<file path="config.mk">
export PLATFORM = asap7
export DESIGN_NAME = rom_sample_reader
export DESIGN_NICKNAME = d
export VERILOG_FILES = /design/src/rtl/music_pkg.sv /design/src/rtl/sample_tick_gen.sv /design/src/rtl/rom_sample_reader.sv
export SDC_FILE = /design/constraint.sdc
export NUM_CORES = 1
export LEC_CHECK = 0
export ABC_AREA = 1
export BUFFER_PORTS_ARGS = -buffer_cell BUFx2_ASAP7_75t_R
export CELL_PAD_IN_SITES_DETAIL_PLACEMENT = 2
export CELL_PAD_IN_SITES_GLOBAL_PLACEMENT = 2
export CORE_ASPECT_RATIO = 1.2
export CORE_MARGIN = 2
export CORE_UTILIZATION = 25
export CORNER = TC
export CTS_CLUSTER_SIZE = 12
export DETAILED_ROUTE_END_ITERATION = 12
export PLACE_DENSITY = 0.68
export SLEW_MARGIN = 20
export SYNTH_ARGS = -nofsm -noshare
export SYNTH_HDL_FRONTEND = slang
export SYNTH_SLANG_ARGS = --single-unit
</file>
<file path="constraint.sdc">
# times in ps, capacitances in fF
create_clock -name clk -period 288 [get_ports clk]
set_input_delay 14.4 -clock clk [delete_from_list [all_inputs] [get_ports clk]]
set_output_delay 14.4 -clock clk [all_outputs]
set_load 10 [all_outputs]
</file>
<file path="src/rtl/music_pkg.sv">
// Shared types and constants for the music ROM playback path.
package music_pkg;

   localparam int unsigned DEF_ADDR_W  = 24;
   localparam int unsigned DEF_DATA_W  = 8;
   localparam int unsigned DEF_CLK_DIV = 6250;  // 50 MHz system clock / 8 kHz sample rate

   typedef enum logic [1:0] {IDLE, PLAY, PAUSE} state_e;

   // Track boundaries inside the music ROM image (end addresses are inclusive)
   localparam logic [DEF_ADDR_W-1:0] TRACK0_START = 24'd0;
   localparam logic [DEF_ADDR_W-1:0] TRACK0_END   = 24'd5;
   localparam logic [DEF_ADDR_W-1:0] TRACK1_START = 24'd20000;
   localparam logic [DEF_ADDR_W-1:0] TRACK1_END   = 24'd20000;

endpackage

</file>
<file path="src/rtl/sample_tick_gen.sv">
// Sample-rate divider: counts 0..CLK_DIV-1 while enabled, one-cycle tick on the last count.
module sample_tick_gen
   import music_pkg::*;
#(
   parameter int unsigned CLK_DIV = DEF_CLK_DIV
) (
   input  logic clk,
   input  logic rst_n,
   input  logic en,
   input  logic clr,
   output logic tick
);

   localparam int unsigned CNT_W = $clog2(CLK_DIV);
   localparam logic [CNT_W-1:0] CNT_MAX = CNT_W'(CLK_DIV - 1);

   logic [CNT_W-1:0] cnt_q, cnt_d;

   assign tick = en & (cnt_q == CNT_MAX);

   // Holding the count while disabled is what lets a pause resume mid-period
   always_comb begin
      cnt_d = cnt_q;
      if (clr) begin
         cnt_d = '0;
      end else if (en) begin
         cnt_d = tick ? '0 : cnt_q + 1'b1;
      end
   end

   always_ff @(posedge clk or negedge rst_n) begin
      if (!rst_n) begin
         cnt_q <= '0;
      end else begin
         cnt_q <= cnt_d;
      end
   end

endmodule

</file>
<file path="src/rtl/rom_sample_reader.sv">
// Walks a ROM address range at the sample rate and hands each byte downstream
// over a valid/ready handshake, with play/pause/stop/loop control.
module rom_sample_reader
   import music_pkg::*;
#(
   parameter int unsigned ADDR_W  = DEF_ADDR_W,
   parameter int unsigned DATA_W  = DEF_DATA_W,
   parameter int unsigned CLK_DIV = DEF_CLK_DIV
) (
   input  logic              clk,
   input  logic              rst_n,
   input  logic              play,
   input  logic              pause,
   input  logic              stop,
   input  logic              loop_en,
   input  logic [ADDR_W-1:0] start_addr,
   input  logic [ADDR_W-1:0] end_addr,
   output logic [ADDR_W-1:0] rom_addr,
   input  logic [DATA_W-1:0] rom_data,
   output logic [DATA_W-1:0] sample_data,
   output logic              sample_valid,
   input  logic              sample_ready,
   output logic              busy,
   output logic              done,
   output logic              overrun
);

   state_e state_q, state_d;
   logic [ADDR_W-1:0] ptr_q, ptr_d;
   logic [ADDR_W-1:0] start_q, start_d;
   logic [ADDR_W-1:0] end_q, end_d;
   logic [DATA_W-1:0] data_d;
   logic valid_d, done_d, overrun_d;
   logic tick, at_end;

   // A tick coinciding with stop is suppressed at the source
   sample_tick_gen #(
      .CLK_DIV (CLK_DIV)
   ) u_tick_gen (
      .clk   (clk),
      .rst_n (rst_n),
      .en    ((state_q == PLAY) & ~stop),
      .clr   (stop | (state_q == IDLE)),
      .tick  (tick)
   );

   assign at_end = (ptr_q == end_q);
   assign busy   = (state_q != IDLE);

   always_comb begin
      state_d   = state_q;
      ptr_d     = ptr_q;
      start_d   = start_q;
      end_d     = end_q;
      data_d    = sample_data;
      valid_d   = sample_valid;
      done_d    = 1'b0;
      overrun_d = overrun;

      if (sample_valid && sample_ready) begin
         valid_d = 1'b0;
      end

      // Newest sample always wins; an unconsumed one is flagged, not preserved
      if (tick) begin
         data_d  = rom_data;
         valid_d = 1'b1;
         if (sample_valid && !sample_ready) begin
            overrun_d = 1'b1;
         end
         if (at_end) begin
            if (loop_en) begin
               ptr_d = start_q;
            end else begin
               done_d = 1'b1;
            end
         end else begin
            ptr_d = ptr_q + 1'b1;
         end
      end

      unique case (state_q)
         IDLE: begin
            if (play && !pause && !stop) begin
               state_d = PLAY;
               start_d = start_addr;
               end_d   = end_addr;
               ptr_d   = start_addr;
            end
         end
         PLAY: begin
            if (stop) begin
               state_d = IDLE;
            end else if (tick && at_end && !loop_en) begin
               state_d = IDLE;
            end else if (pause) begin
               state_d = PAUSE;
            end
         end
         PAUSE: begin
            if (stop) begin
               state_d = IDLE;
            end else if (!pause && play) begin
               state_d = PLAY;
            end
         end
         default: state_d = IDLE;
      endcase

      if (stop) begin
         valid_d = 1'b0;
      end
   end

   always_ff @(posedge clk or negedge rst_n) begin
      if (!rst_n) begin
         state_q      <= IDLE;
         ptr_q        <= '0;
         start_q      <= '0;
         end_q        <= '0;
         rom_addr     <= '0;
         sample_data  <= '0;
         sample_valid <= 1'b0;
         done         <= 1'b0;
         overrun      <= 1'b0;
      end else begin
         state_q      <= state_d;
         ptr_q        <= ptr_d;
         start_q      <= start_d;
         end_q        <= end_d;
         rom_addr     <= ptr_q;
         sample_data  <= data_d;
         sample_valid <= valid_d;
         done         <= done_d;
         overrun      <= overrun_d;
      end
   end

endmodule

</file>
==> results of run 1 <==
==> report_power, final <==
group          total, mW  internal (mW)  switching (mW)  leakage [nW]
Combinational       1.50          0.704           0.793          82.7
Clock              0.735          0.482           0.253          10.9
Sequential         0.886          0.761           0.125          20.3
==> final timing paths <==
kind	endpoint	cells past startpoint
min reg2reg	overrun	2
max reg2reg	ptr_q[13]	9
min	end_q[18]	5
max in group asynchronous	sample_data[7]	5
max	ptr_q[13]	9
min in group asynchronous	rom_addr[20]	5
==> layer usage <==
metal	up-vias	part of all wire
M3	251	0.53
M1	3100	-
M6	0	0
M4	83	0.049
M5	2	0.035
M2	4549	0.38
M7	-	0
==> cell families (layout without fill, tap and decap cells) <==
group,after synthesis,count (layout)
simple gates,252,252
buf+inv,140,505
other cells,1,122
compound gates,174,174
flops,122,122
xor+xnor,39,39
==> layout make-up <==
type	count	share of cell area
multi-input cells	465	0.3299
flip-flops and latches	122	0.3183
inverters	111	0.03482
clock buffers	24	0.04465
well taps	160	0.03211
tie cells	122	0.03672
repair buffers	362	0.1988
clock inverters	8	0.004716
==> placed cells by master (no fill, tap or decap), types with 3 or more instances in the layout <==
| cell type | n |
|---|---|
| BUFx2 | 257 |
| DFFASRHQNx1 | 122 |
| TIEHIx1 | 122 |
| INVx1 | 104 |
| AO21x1 | 98 |
| BUFx3 | 90 |
| NOR2x1 | 85 |
| NAND2x1 | 64 |
| AND2x2 | 42 |
| AOI21x1 | 35 |
| XOR2x2 | 34 |
| OAI21x1 | 23 |
| AND3x1 | 20 |
| BUFx16f | 16 |
| BUFx6f | 14 |
| OA21x2 | 13 |
| NOR2x2 | 7 |
| OR3x1 | 7 |
| INVx3 | 6 |
| AND4x1 | 6 |
| INVx4 | 5 |
| XOR2x1 | 5 |
| NAND3x1 | 5 |
| BUFx8 | 5 |
| AND2x4 | 4 |
| NAND3x2 | 3 |
| BUFx10 | 3 |
==> per-stage QoR <==
| step | utilization | area (sq um) | setup TNS [ps] |
|---|---|---|---|
| after floorplan | - | 106.8 | -196.8 |
| after global placement | 0.3174 | 125.1 | -73.77 |
| after detailed placement | 0.3174 | 125.1 | -142.3 |
| after CTS | 0.3662 | 144.4 | -273.9 |
| after global routing | 0.3686 | 145.3 | -438.9 |
| final | 0.3686 | 145.3 | -244.5 |
==> critical path, stage by stage (launching register included) <==
cell	delay (ps)
DFFASRHQNx1	70
XOR2x2	43
NOR2x1	11
NAND2x1	14
NOR2x1	20
NAND3x2	32
INVx3	20
BUFx6f	26
AOI21x1	14
AO21x1	22
==> state kept, by name, indices dropped and copies added, names as in the netlist <==
register / count
ptr_q: 24
start_q: 24
end_q: 24
overrun: 1
sample_data: 8
rom_addr: 24
state_q: 2
u_tick_gen.cnt_q: 13
sample_valid: 1
done: 1
==> timing repair <==
| action | 4_1_cts | 5_1_grt |
|---|---|---|
| hold buffers | 157 | 2 |
| gates resized for setup | 1 | 8 |
| endpoints found under the hold margin | 127 | 2 |
| setup endpoints to repair | 26 | 38 |
| pin swaps | 8 | 2 |
| cloned | 1 | 0 |
| setup buffers | 5 | 5 |
==> impl_metrics.yaml, run 1 <==
floorplanning:
  core_area_sq_um: 394.2
  fp-row-count: 80
  die_w_microns: 22.31
  io_pins: 99
  dieArea_sq_um: 579.6
  fp.dieH_microns: 25.98
  initial_core_util: 0.2552
yosys:
  ys_types: 31
  synth.cell_area_sq_um: 100.6
  synth_comb_area_leader: "simple AND/OR/NAND/NOR gates"
  yosys.area_share.adder: 0
  synth_compound_area_frac: 0.1726
  synthXorXnorAreaFrac: 0.06289
  seq_area_frac_synth: 0.4596
  synth_top_area_frac: 0.4596
  yosysTopAreaCell: "DFFASRHQNx1"
  syn_area_per_cell_sq_um: 0.1382
  yosys.area_share.simple: 0.2311
  synthArstFlopShare: 1.000
  synth_area_leaders: "DFFASRHQNx1 (46%), AO21x1 (8.5%), NOR2x1 (7.7%)"
  synth_commonest_cells: "DFFASRHQNx1 (122), INVx1 (106), AO21x1 (98)"
  yosysMostFrequentCell: "DFFASRHQNx1"
  ys_warn_count: 1
  ys_seq_elements: 122
  synth_cells: 728
  synth_ff_type: "DFFASRHQNx1"
power_and_ir_drop:
  power_mw: 3.117
  power_leakage_nw: 113.8
  peakVddDrop_v: 0.006297
  power.density_nw_per_um2: 21450
timing:
  rsz0062_at_grt: "true"
  fmax_mhz: 3293
  final-setup-viol-count: 26
  hold_violations: 0
  worst_pin_slew_ps: 199.4
  setup_slack_ps: -15.71
  period_share: 1.055
  min_period_ps: 303.7
  finalMaxSlewViolations: 0
  hold_slack_ps: 3.339
  clock_skew_ps: 11.93
  max-slew-margin-rel: 0.3768
grt:
  grt_overflow: 0
  use_m3: 0.1378
  use_m2: 0.1235
  grt.busiest_layer: "M3"
  grt_pass1_wl_mm: 4.489
  grt_pass1_vias: 8195
  grt_start_max_net_pins: 39
  grt.total_usage: 0.06215
  m4_usage: 0.02035
clock_tree:
  cts-buffers-inserted: 17
  cts_sinks: 122
  clock-root-buffer: "BUFx8"
  path_clk_slew_ps: 12
  clock_latency_ps: 84
  ctsLongestPathBuffers: 2
  cts_tree: "built"
  htreeDepth: 4
critical_path:
  critPathCaptureType: "flip-flop"
  worstPathArrival_ps: 359
  required_ps: 344
  cp-startpoint: "end_q[1]"
  r2r_start: "end_q[1]"
  path_max_fanout: 9
  critPathKind: "flip-flop to flip-flop"
  r2r_setup_slack_ps: -16
  start_kind: "flip-flop"
final_layout:
  layout.cells.non_filler: 1374
  syn2layout_area_growth_pct: 44.41
  drive_gt1_frac: 0.4209
  multiInputGateArea_sq_um: 47.94
  nFillCells: 2407
  diodes: 0
  nets: 1264
  register_area_sq_um: 46.25
detailed_routing:
  drt_iter0_drc: 129
  m2_length_mm: 1.105
  m3WireLength_mm: 1.541
  ant_nets: 0
  wl_m4_microns: 142
  wire_per_inst_microns: 2.103
  viasPerCell: 5.811
  wl_mm: 2.890
  route.detailed.drc: 0
  dr_total_vias: 7985
  drt_first_pass_iters: 4
run_status:
  status: "finished, violations left"
  violations: "negative setup slack"
placed_design:
  port-buffer-count: 98
  dpl_worst_slack_ps: -13.40
  dp_hpwl_mm: 2.106
  place_congestion: 0.5398
  dpl.cell_count: 1172
min_path:
  min_from: "end_addr[18]"
  hold_class: "input port to flip-flop"
job:
  max_cap_violations: 0
Note: power is estimated with default switching activity, not from simulation.
==> run 2: changes to the inputs <==
--- a/config.mk
+++ b/config.mk
@@ -13,6 +13,7 @@
 export CORE_MARGIN = 2
 export CORE_UTILIZATION = 25
 export CORNER = TC
+export CTS_BUF_LIST = BUFx8_ASAP7_75t_R
 export CTS_CLUSTER_SIZE = 12
 export DETAILED_ROUTE_END_ITERATION = 12
 export PLACE_DENSITY = 0.68
==> run 2 against run 1 <==
  * The run still ends with negative setup slack unresolved
  * Sequential share of layout area up 1.5 points
  * Utilization down 1.7 points
  * Critical path depth unchanged
  * Non-clock buffer count down 55
  * Worst hold slack better by 1.9 ps
  * Die area unchanged
  * Cell count down 4.0%
  * Via count down 3.4%
  * Count of clock-buffer cells in the layout down 3
  * Power down 10%
  * First-iteration DRC count up 21%
==> impl_metrics.yaml, run 2 (synthesized netlist as in run 1, its figures left out) <==
run_status:
  status: "finished, violations left"
  violations: "negative setup slack"
critical_path:
  start_kind: "flip-flop"
  critPathCaptureType: "flip-flop"
  required_ps: 334
  slowest_delay_ps: 72
  crit_family: "simple AND/OR/NAND/NOR gates"
  r2r_start: "end_q[1]"
  worstPathArrival_ps: 346
  path_max_fanout: 9
  cpMaxStageDelayCell: "DFFASRHQNx1"
  crit_top_cell: "NOR2x1"
  cp-startpoint: "end_q[1]"
  worstPathCellList: "XOR2x2, NOR2x1, NAND2x1, NOR2x1, NAND3x2, INVx3, BUFx6f, AOI21x1, AO21x1"
  critPathKind: "flip-flop to flip-flop"
  cp.buffers_inverters: 2
final_layout:
  layout.cells.non_filler: 1319
  drive_gt1_frac: 0.3926
  final_common_cell: "BUFx2"
  nets: 1209
  syn2layout_area_growth_pct: 37.85
  nFillCells: 2365
  final_cell_mix: "BUFx2 (199), DFFASRHQNx1 (122), TIEHIx1 (122)"
  diodes: 0
placed_design:
  place_congestion: 0.5398
  dpl.cell_count: 1172
  dp_hpwl_mm: 2.106
  port-buffer-count: 98
detailed_routing:
  route.detailed.drc: 0
  dr_total_vias: 7711
  wire_per_inst_microns: 2.116
  ant_nets: 0
  wl_m4_microns: 135
  m3WireLength_mm: 1.455
  viasPerCell: 5.846
  wl_mm: 2.791
  drt_iter0_drc: 156
  m2_length_mm: 1.089
  drt_first_pass_iters: 4
clock_tree:
  clock-root-buffer: "BUFx8"
  cts_sinks: 122
  clock_latency_ps: 65
  ctsLongestPathBuffers: 2
  path_clk_slew_ps: 17
  cts-buffers-inserted: 17
  cts_tree: "built"
  htreeDepth: 4
job:
  max_cap_violations: 0
timing:
  fmax_mhz: 3328
  clock_skew_ps: 4.562
  period_share: 1.043
  final-setup-viol-count: 25
  finalMaxSlewViolations: 0
  setup_slack_ps: -12.46
  min_period_ps: 300.5
  rsz0062_at_grt: "true"
  worst_pin_slew_ps: 189.1
  setup_tns_ps: -187.9
  hold_slack_ps: 5.229
  max-slew-margin-rel: 0.4092
  hold_violations: 0
grt:
  grt_overflow: 0
  grt.total_usage: 0.05997
  grt_pass1_vias: 7839
  grt_pass1_wl_mm: 4.328
  grt_start_max_net_pins: 39
floorplanning:
  fp.dieH_microns: 25.98
  die_w_microns: 22.31
  initial_core_util: 0.2552
  fp-row-count: 80
  dieArea_sq_um: 579.6
  core_area_sq_um: 394.2
  io_pins: 99
power_and_ir_drop:
  peakVddDrop_v: 0.004983
  power_mw: 2.806
  power.density_nw_per_um2: 20230
  power_leakage_nw: 104.7
min_path:
  hold_class: "input port to flip-flop"
  min_from: "start_addr[4]"
-- run 2: through the flow --
stage          setup slack (ps)  cell area [sq um]  utilization
2_1_floorplan            -12.01              106.8            -
3_3_place_gp             -10.23              125.1       0.3174
3_5_place_dp             -13.40              125.1       0.3174
4_1_cts                  -9.998              137.7       0.3493
5_1_grt                  -18.34              138.7       0.3518
6_report                 -12.46              138.7       0.3518
-- run 2: final timing paths --
path / end / slack [ps] / cells past startpoint
max: ptr_q[17] / -12 / 9
min: start_q[4] / 5 / 4
max reg2reg: ptr_q[17] / -12 / 9
min reg2reg: overrun / 68 / 2
max in group asynchronous: sample_data[7] / 199 / 4
min in group asynchronous: rom_addr[16] / 10 / 4
-- run 2: repair_timing --
action,CTS,global route
cloned,1,0
hold endpoints to repair,109,0
endpoints found under the setup margin,25,33
hold buffers,102,0
setup buffers,5,7
resized for setup,1,9
pin swaps,3,4
-- run 2: final cells by class --
cell class | instances | area [sq um] | area share
multi-input combinational | 465 | 47.94 | 0.3456
sequential | 122 | 46.25 | 0.3334
timing repair buffer | 307 | 24.93 | 0.1798
tie | 122 | 5.336 | 0.03847
inverter | 111 | 5.059 | 0.03648
tap | 160 | 4.666 | 0.03364
clock buffer | 21 | 3.674 | 0.02649
clock inverter | 11 | 0.8456 | 0.006097
-- run 2: per-layer routing --
| layer | global-route usage | part of all wire | up-vias |
|---|---|---|---|
| M6 | 0 | 0 | 0 |
| M1 | - | - | 2992 |
| M5 | 0.02134 | 0.040 | 2 |
| M2 | 0.1211 | 0.39 | 4422 |
| M3 | 0.1300 | 0.52 | 214 |
| M7 | 0 | 0 | - |
| M4 | 0.01844 | 0.048 | 81 |
-- run 2: power by group --
group / internal (mW) / leakage, nW / switching (mW)
registers: 0.758 / 20.3 / 0.124
logic: 0.672 / 78.5 / 0.780
clock network: 0.260 / 5.93 / 0.212
-- run 2: worst min-delay path, stage by stage --
cell and delay (ps):
BUFx2 15, BUFx2 17, AND2x2 20, AO21x1 18
==> run 3: changes to the inputs <==
--- a/config.mk
+++ b/config.mk
@@ -9,7 +9,6 @@
 export BUFFER_PORTS_ARGS = -buffer_cell BUFx2_ASAP7_75t_R
 export CELL_PAD_IN_SITES_DETAIL_PLACEMENT = 2
 export CELL_PAD_IN_SITES_GLOBAL_PLACEMENT = 2
-export CORE_ASPECT_RATIO = 1.2
 export CORE_MARGIN = 2
 export CORE_UTILIZATION = 25
 export CORNER = TC
==> run 3 against run 2 <==
  * The flow still finishes with violations (negative setup slack)
  * Global-route usage up 0.12 points
  * Critical endpoint is now state_q[1]
  * Sequential share of layout area is 0.46 points lower
  * Clock power fell by 5.1%
  * Register-to-register slack gained 4 ps
  * Setup slack better by 4.5 ps
==> impl_metrics.yaml, run 3 (synthesized netlist as in run 1, its figures left out) <==
run_status:
  status: "finished, violations left"
  violations: "negative setup slack"
grt:
  grt_pass1_vias: 7811
  grt_start_max_net_pins: 46
  grt_pass1_wl_mm: 4.432
  grt_overflow: 0
  grt.total_usage: 0.06113
detailed_routing:
  route.detailed.drc: 0
  wl_m4_microns: 135
  drt_iter0_drc: 104
  m2_length_mm: 1.185
  viasPerCell: 5.944
  m3WireLength_mm: 1.469
  wl_mm: 2.910
  dr_total_vias: 7882
  drt_first_pass_iters: 2
  wire_per_inst_microns: 2.195
  ant_nets: 0
critical_path:
  required_ps: 336
  r2r_start: "end_q[0]"
  r2r_setup_slack_ps: -8
  reg2regPathDepth: 9
  cp-endpoint: "state_q[1]"
  worstPathArrival_ps: 344
  start_kind: "flip-flop"
  critPathKind: "flip-flop to flip-flop"
  cp-startpoint: "end_q[0]"
  critPathCaptureType: "flip-flop"
  path_max_fanout: 8
  r2r_end: "state_q[1]"
clock_tree:
  clock_latency_ps: 69
  cts_sinks: 122
  path_clk_slew_ps: 17
  cts_tree: "built"
  cts-buffers-inserted: 17
  htreeDepth: 4
  ctsLongestPathBuffers: 2
  clock-root-buffer: "BUFx8"
floorplanning:
  core_area_sq_um: 393.8
  io_pins: 99
  dieArea_sq_um: 578.9
  initial_core_util: 0.2555
  fp.dieH_microns: 24.06
  die_w_microns: 24.06
  fp-row-count: 73
timing:
  min_period_ps: 296.0
  clock_skew_ps: 7.373
  worst_pin_slew_ps: 129.2
  rsz0062_at_grt: "true"
  period_share: 1.028
  setup_slack_ps: -7.982
  setup_tns_ps: -96.88
  finalMaxSlewViolations: 0
  fmax_mhz: 3379
  hold_slack_ps: 1.930
  final-setup-viol-count: 23
  max-slew-margin-rel: 0.5962
  hold_violations: 0
job:
  max_cap_violations: 0
final_layout:
  stdcell_area_sq_um: 140.7
  final_common_cell: "BUFx2"
  nFillCells: 2355
  fin_util: 0.3572
  drive_gt1_frac: 0.4051
  diodes: 0
  nets: 1230
  syn2layout_area_growth_pct: 39.79
  layout.cells.non_filler: 1326
  final_cell_mix: "BUFx2 (212), DFFASRHQNx1 (122), TIEHIx1 (122)"
placed_design:
  place_congestion: 0.5464
  dp_hpwl_mm: 2.174
  dpl.cell_count: 1164
  port-buffer-count: 98
  placed_cell_area_sq_um: 125.3
power_and_ir_drop:
  power_leakage_nw: 108.7
  peakVddDrop_v: 0.004506
  power.density_nw_per_um2: 19980
min_path:
  hold_class: "input port to async pin"
==> run 3: cell types whose count changed in the layout (fill, tap and decap cells not counted), moves of 3 or more <==
cell / before / now
BUFx8: 21 / 17
INVx5: 2 / 7
BUFx2: 199 / 212
BUFx3: 91 / 94
INVx3: 6 / 3
==> run 3: cell type report <==
cell class / instances / area (sq um) / share of cell area
well taps: 146 / 4.257 / 0.03027
multi-input cells: 465 / 48.00 / 0.3412
repair buffers: 328 / 27.48 / 0.1954
flip-flops and latches: 122 / 46.25 / 0.3288
tie cells: 122 / 5.336 / 0.03794
inverters: 111 / 5.103 / 0.03628
clock inverters: 15 / 1.254 / 0.008915
clock buffers: 17 / 2.974 / 0.02115
==> run 3: routing by layer <==
layer / vias up / GRT usage / part of all wire
M4: 89 / 0.01685 / 0.046
M7: - / 0 / 0
M5: 0 / 0.02014 / 0.041
M1: 3032 / - / -
M2: 4510 / 0.1321 / 0.41
M6: 0 / 0 / 0
M3: 251 / 0.1278 / 0.50
==> run 3: how the worst min path moves through the flow <==
stage,startpoint,end,cells past startpoint
floorplan,rst_n,done,0
global placement,end_addr[20],end_q[20],2
detailed placement,rst_n,rom_addr[17],1
CTS,end_addr[16],end_q[16],4
global route,rst_n,rom_addr[17],4
finish,rst_n,rom_addr[17],4
==> run 3: critical path, cell delays in order, from the launching register on <==
cell,delay [ps]
DFFASRHQNx1,69
XOR2x2,40
NOR2x1,12
NAND2x1,15
NOR2x1,19
NAND3x2,31
BUFx6f,29
OAI21x1,17
AND2x2,25
AOI21x1,11
==> run 3: repair_timing <==
item / CTS / global route
setup buffers: 6 / 7
gates resized for setup: 8 / 11
hold buffers: 99 / 16
hold endpoints to repair: 119 / 17
pin swaps: 9 / 3
setup endpoints to repair: 32 / 39
==> run 3: power breakdown <==
group	internal, mW	leakage, nW	switching (mW)	total, mW
clock	0.222	5.49	0.227	0.449
sequential	0.758	20.3	0.128	0.886
combinational	0.684	83.0	0.791	1.48
total	1.66	109	1.15	2.81
==> run 3: stage by stage <==
step                setup slack, ps  power (mW)
finish                       -7.982       2.810
global route                 -18.94       2.921
CTS                          -7.206       2.806
detailed placement           -12.08       2.318
global placement             -11.38       2.307
floorplan                    -12.01       1.952
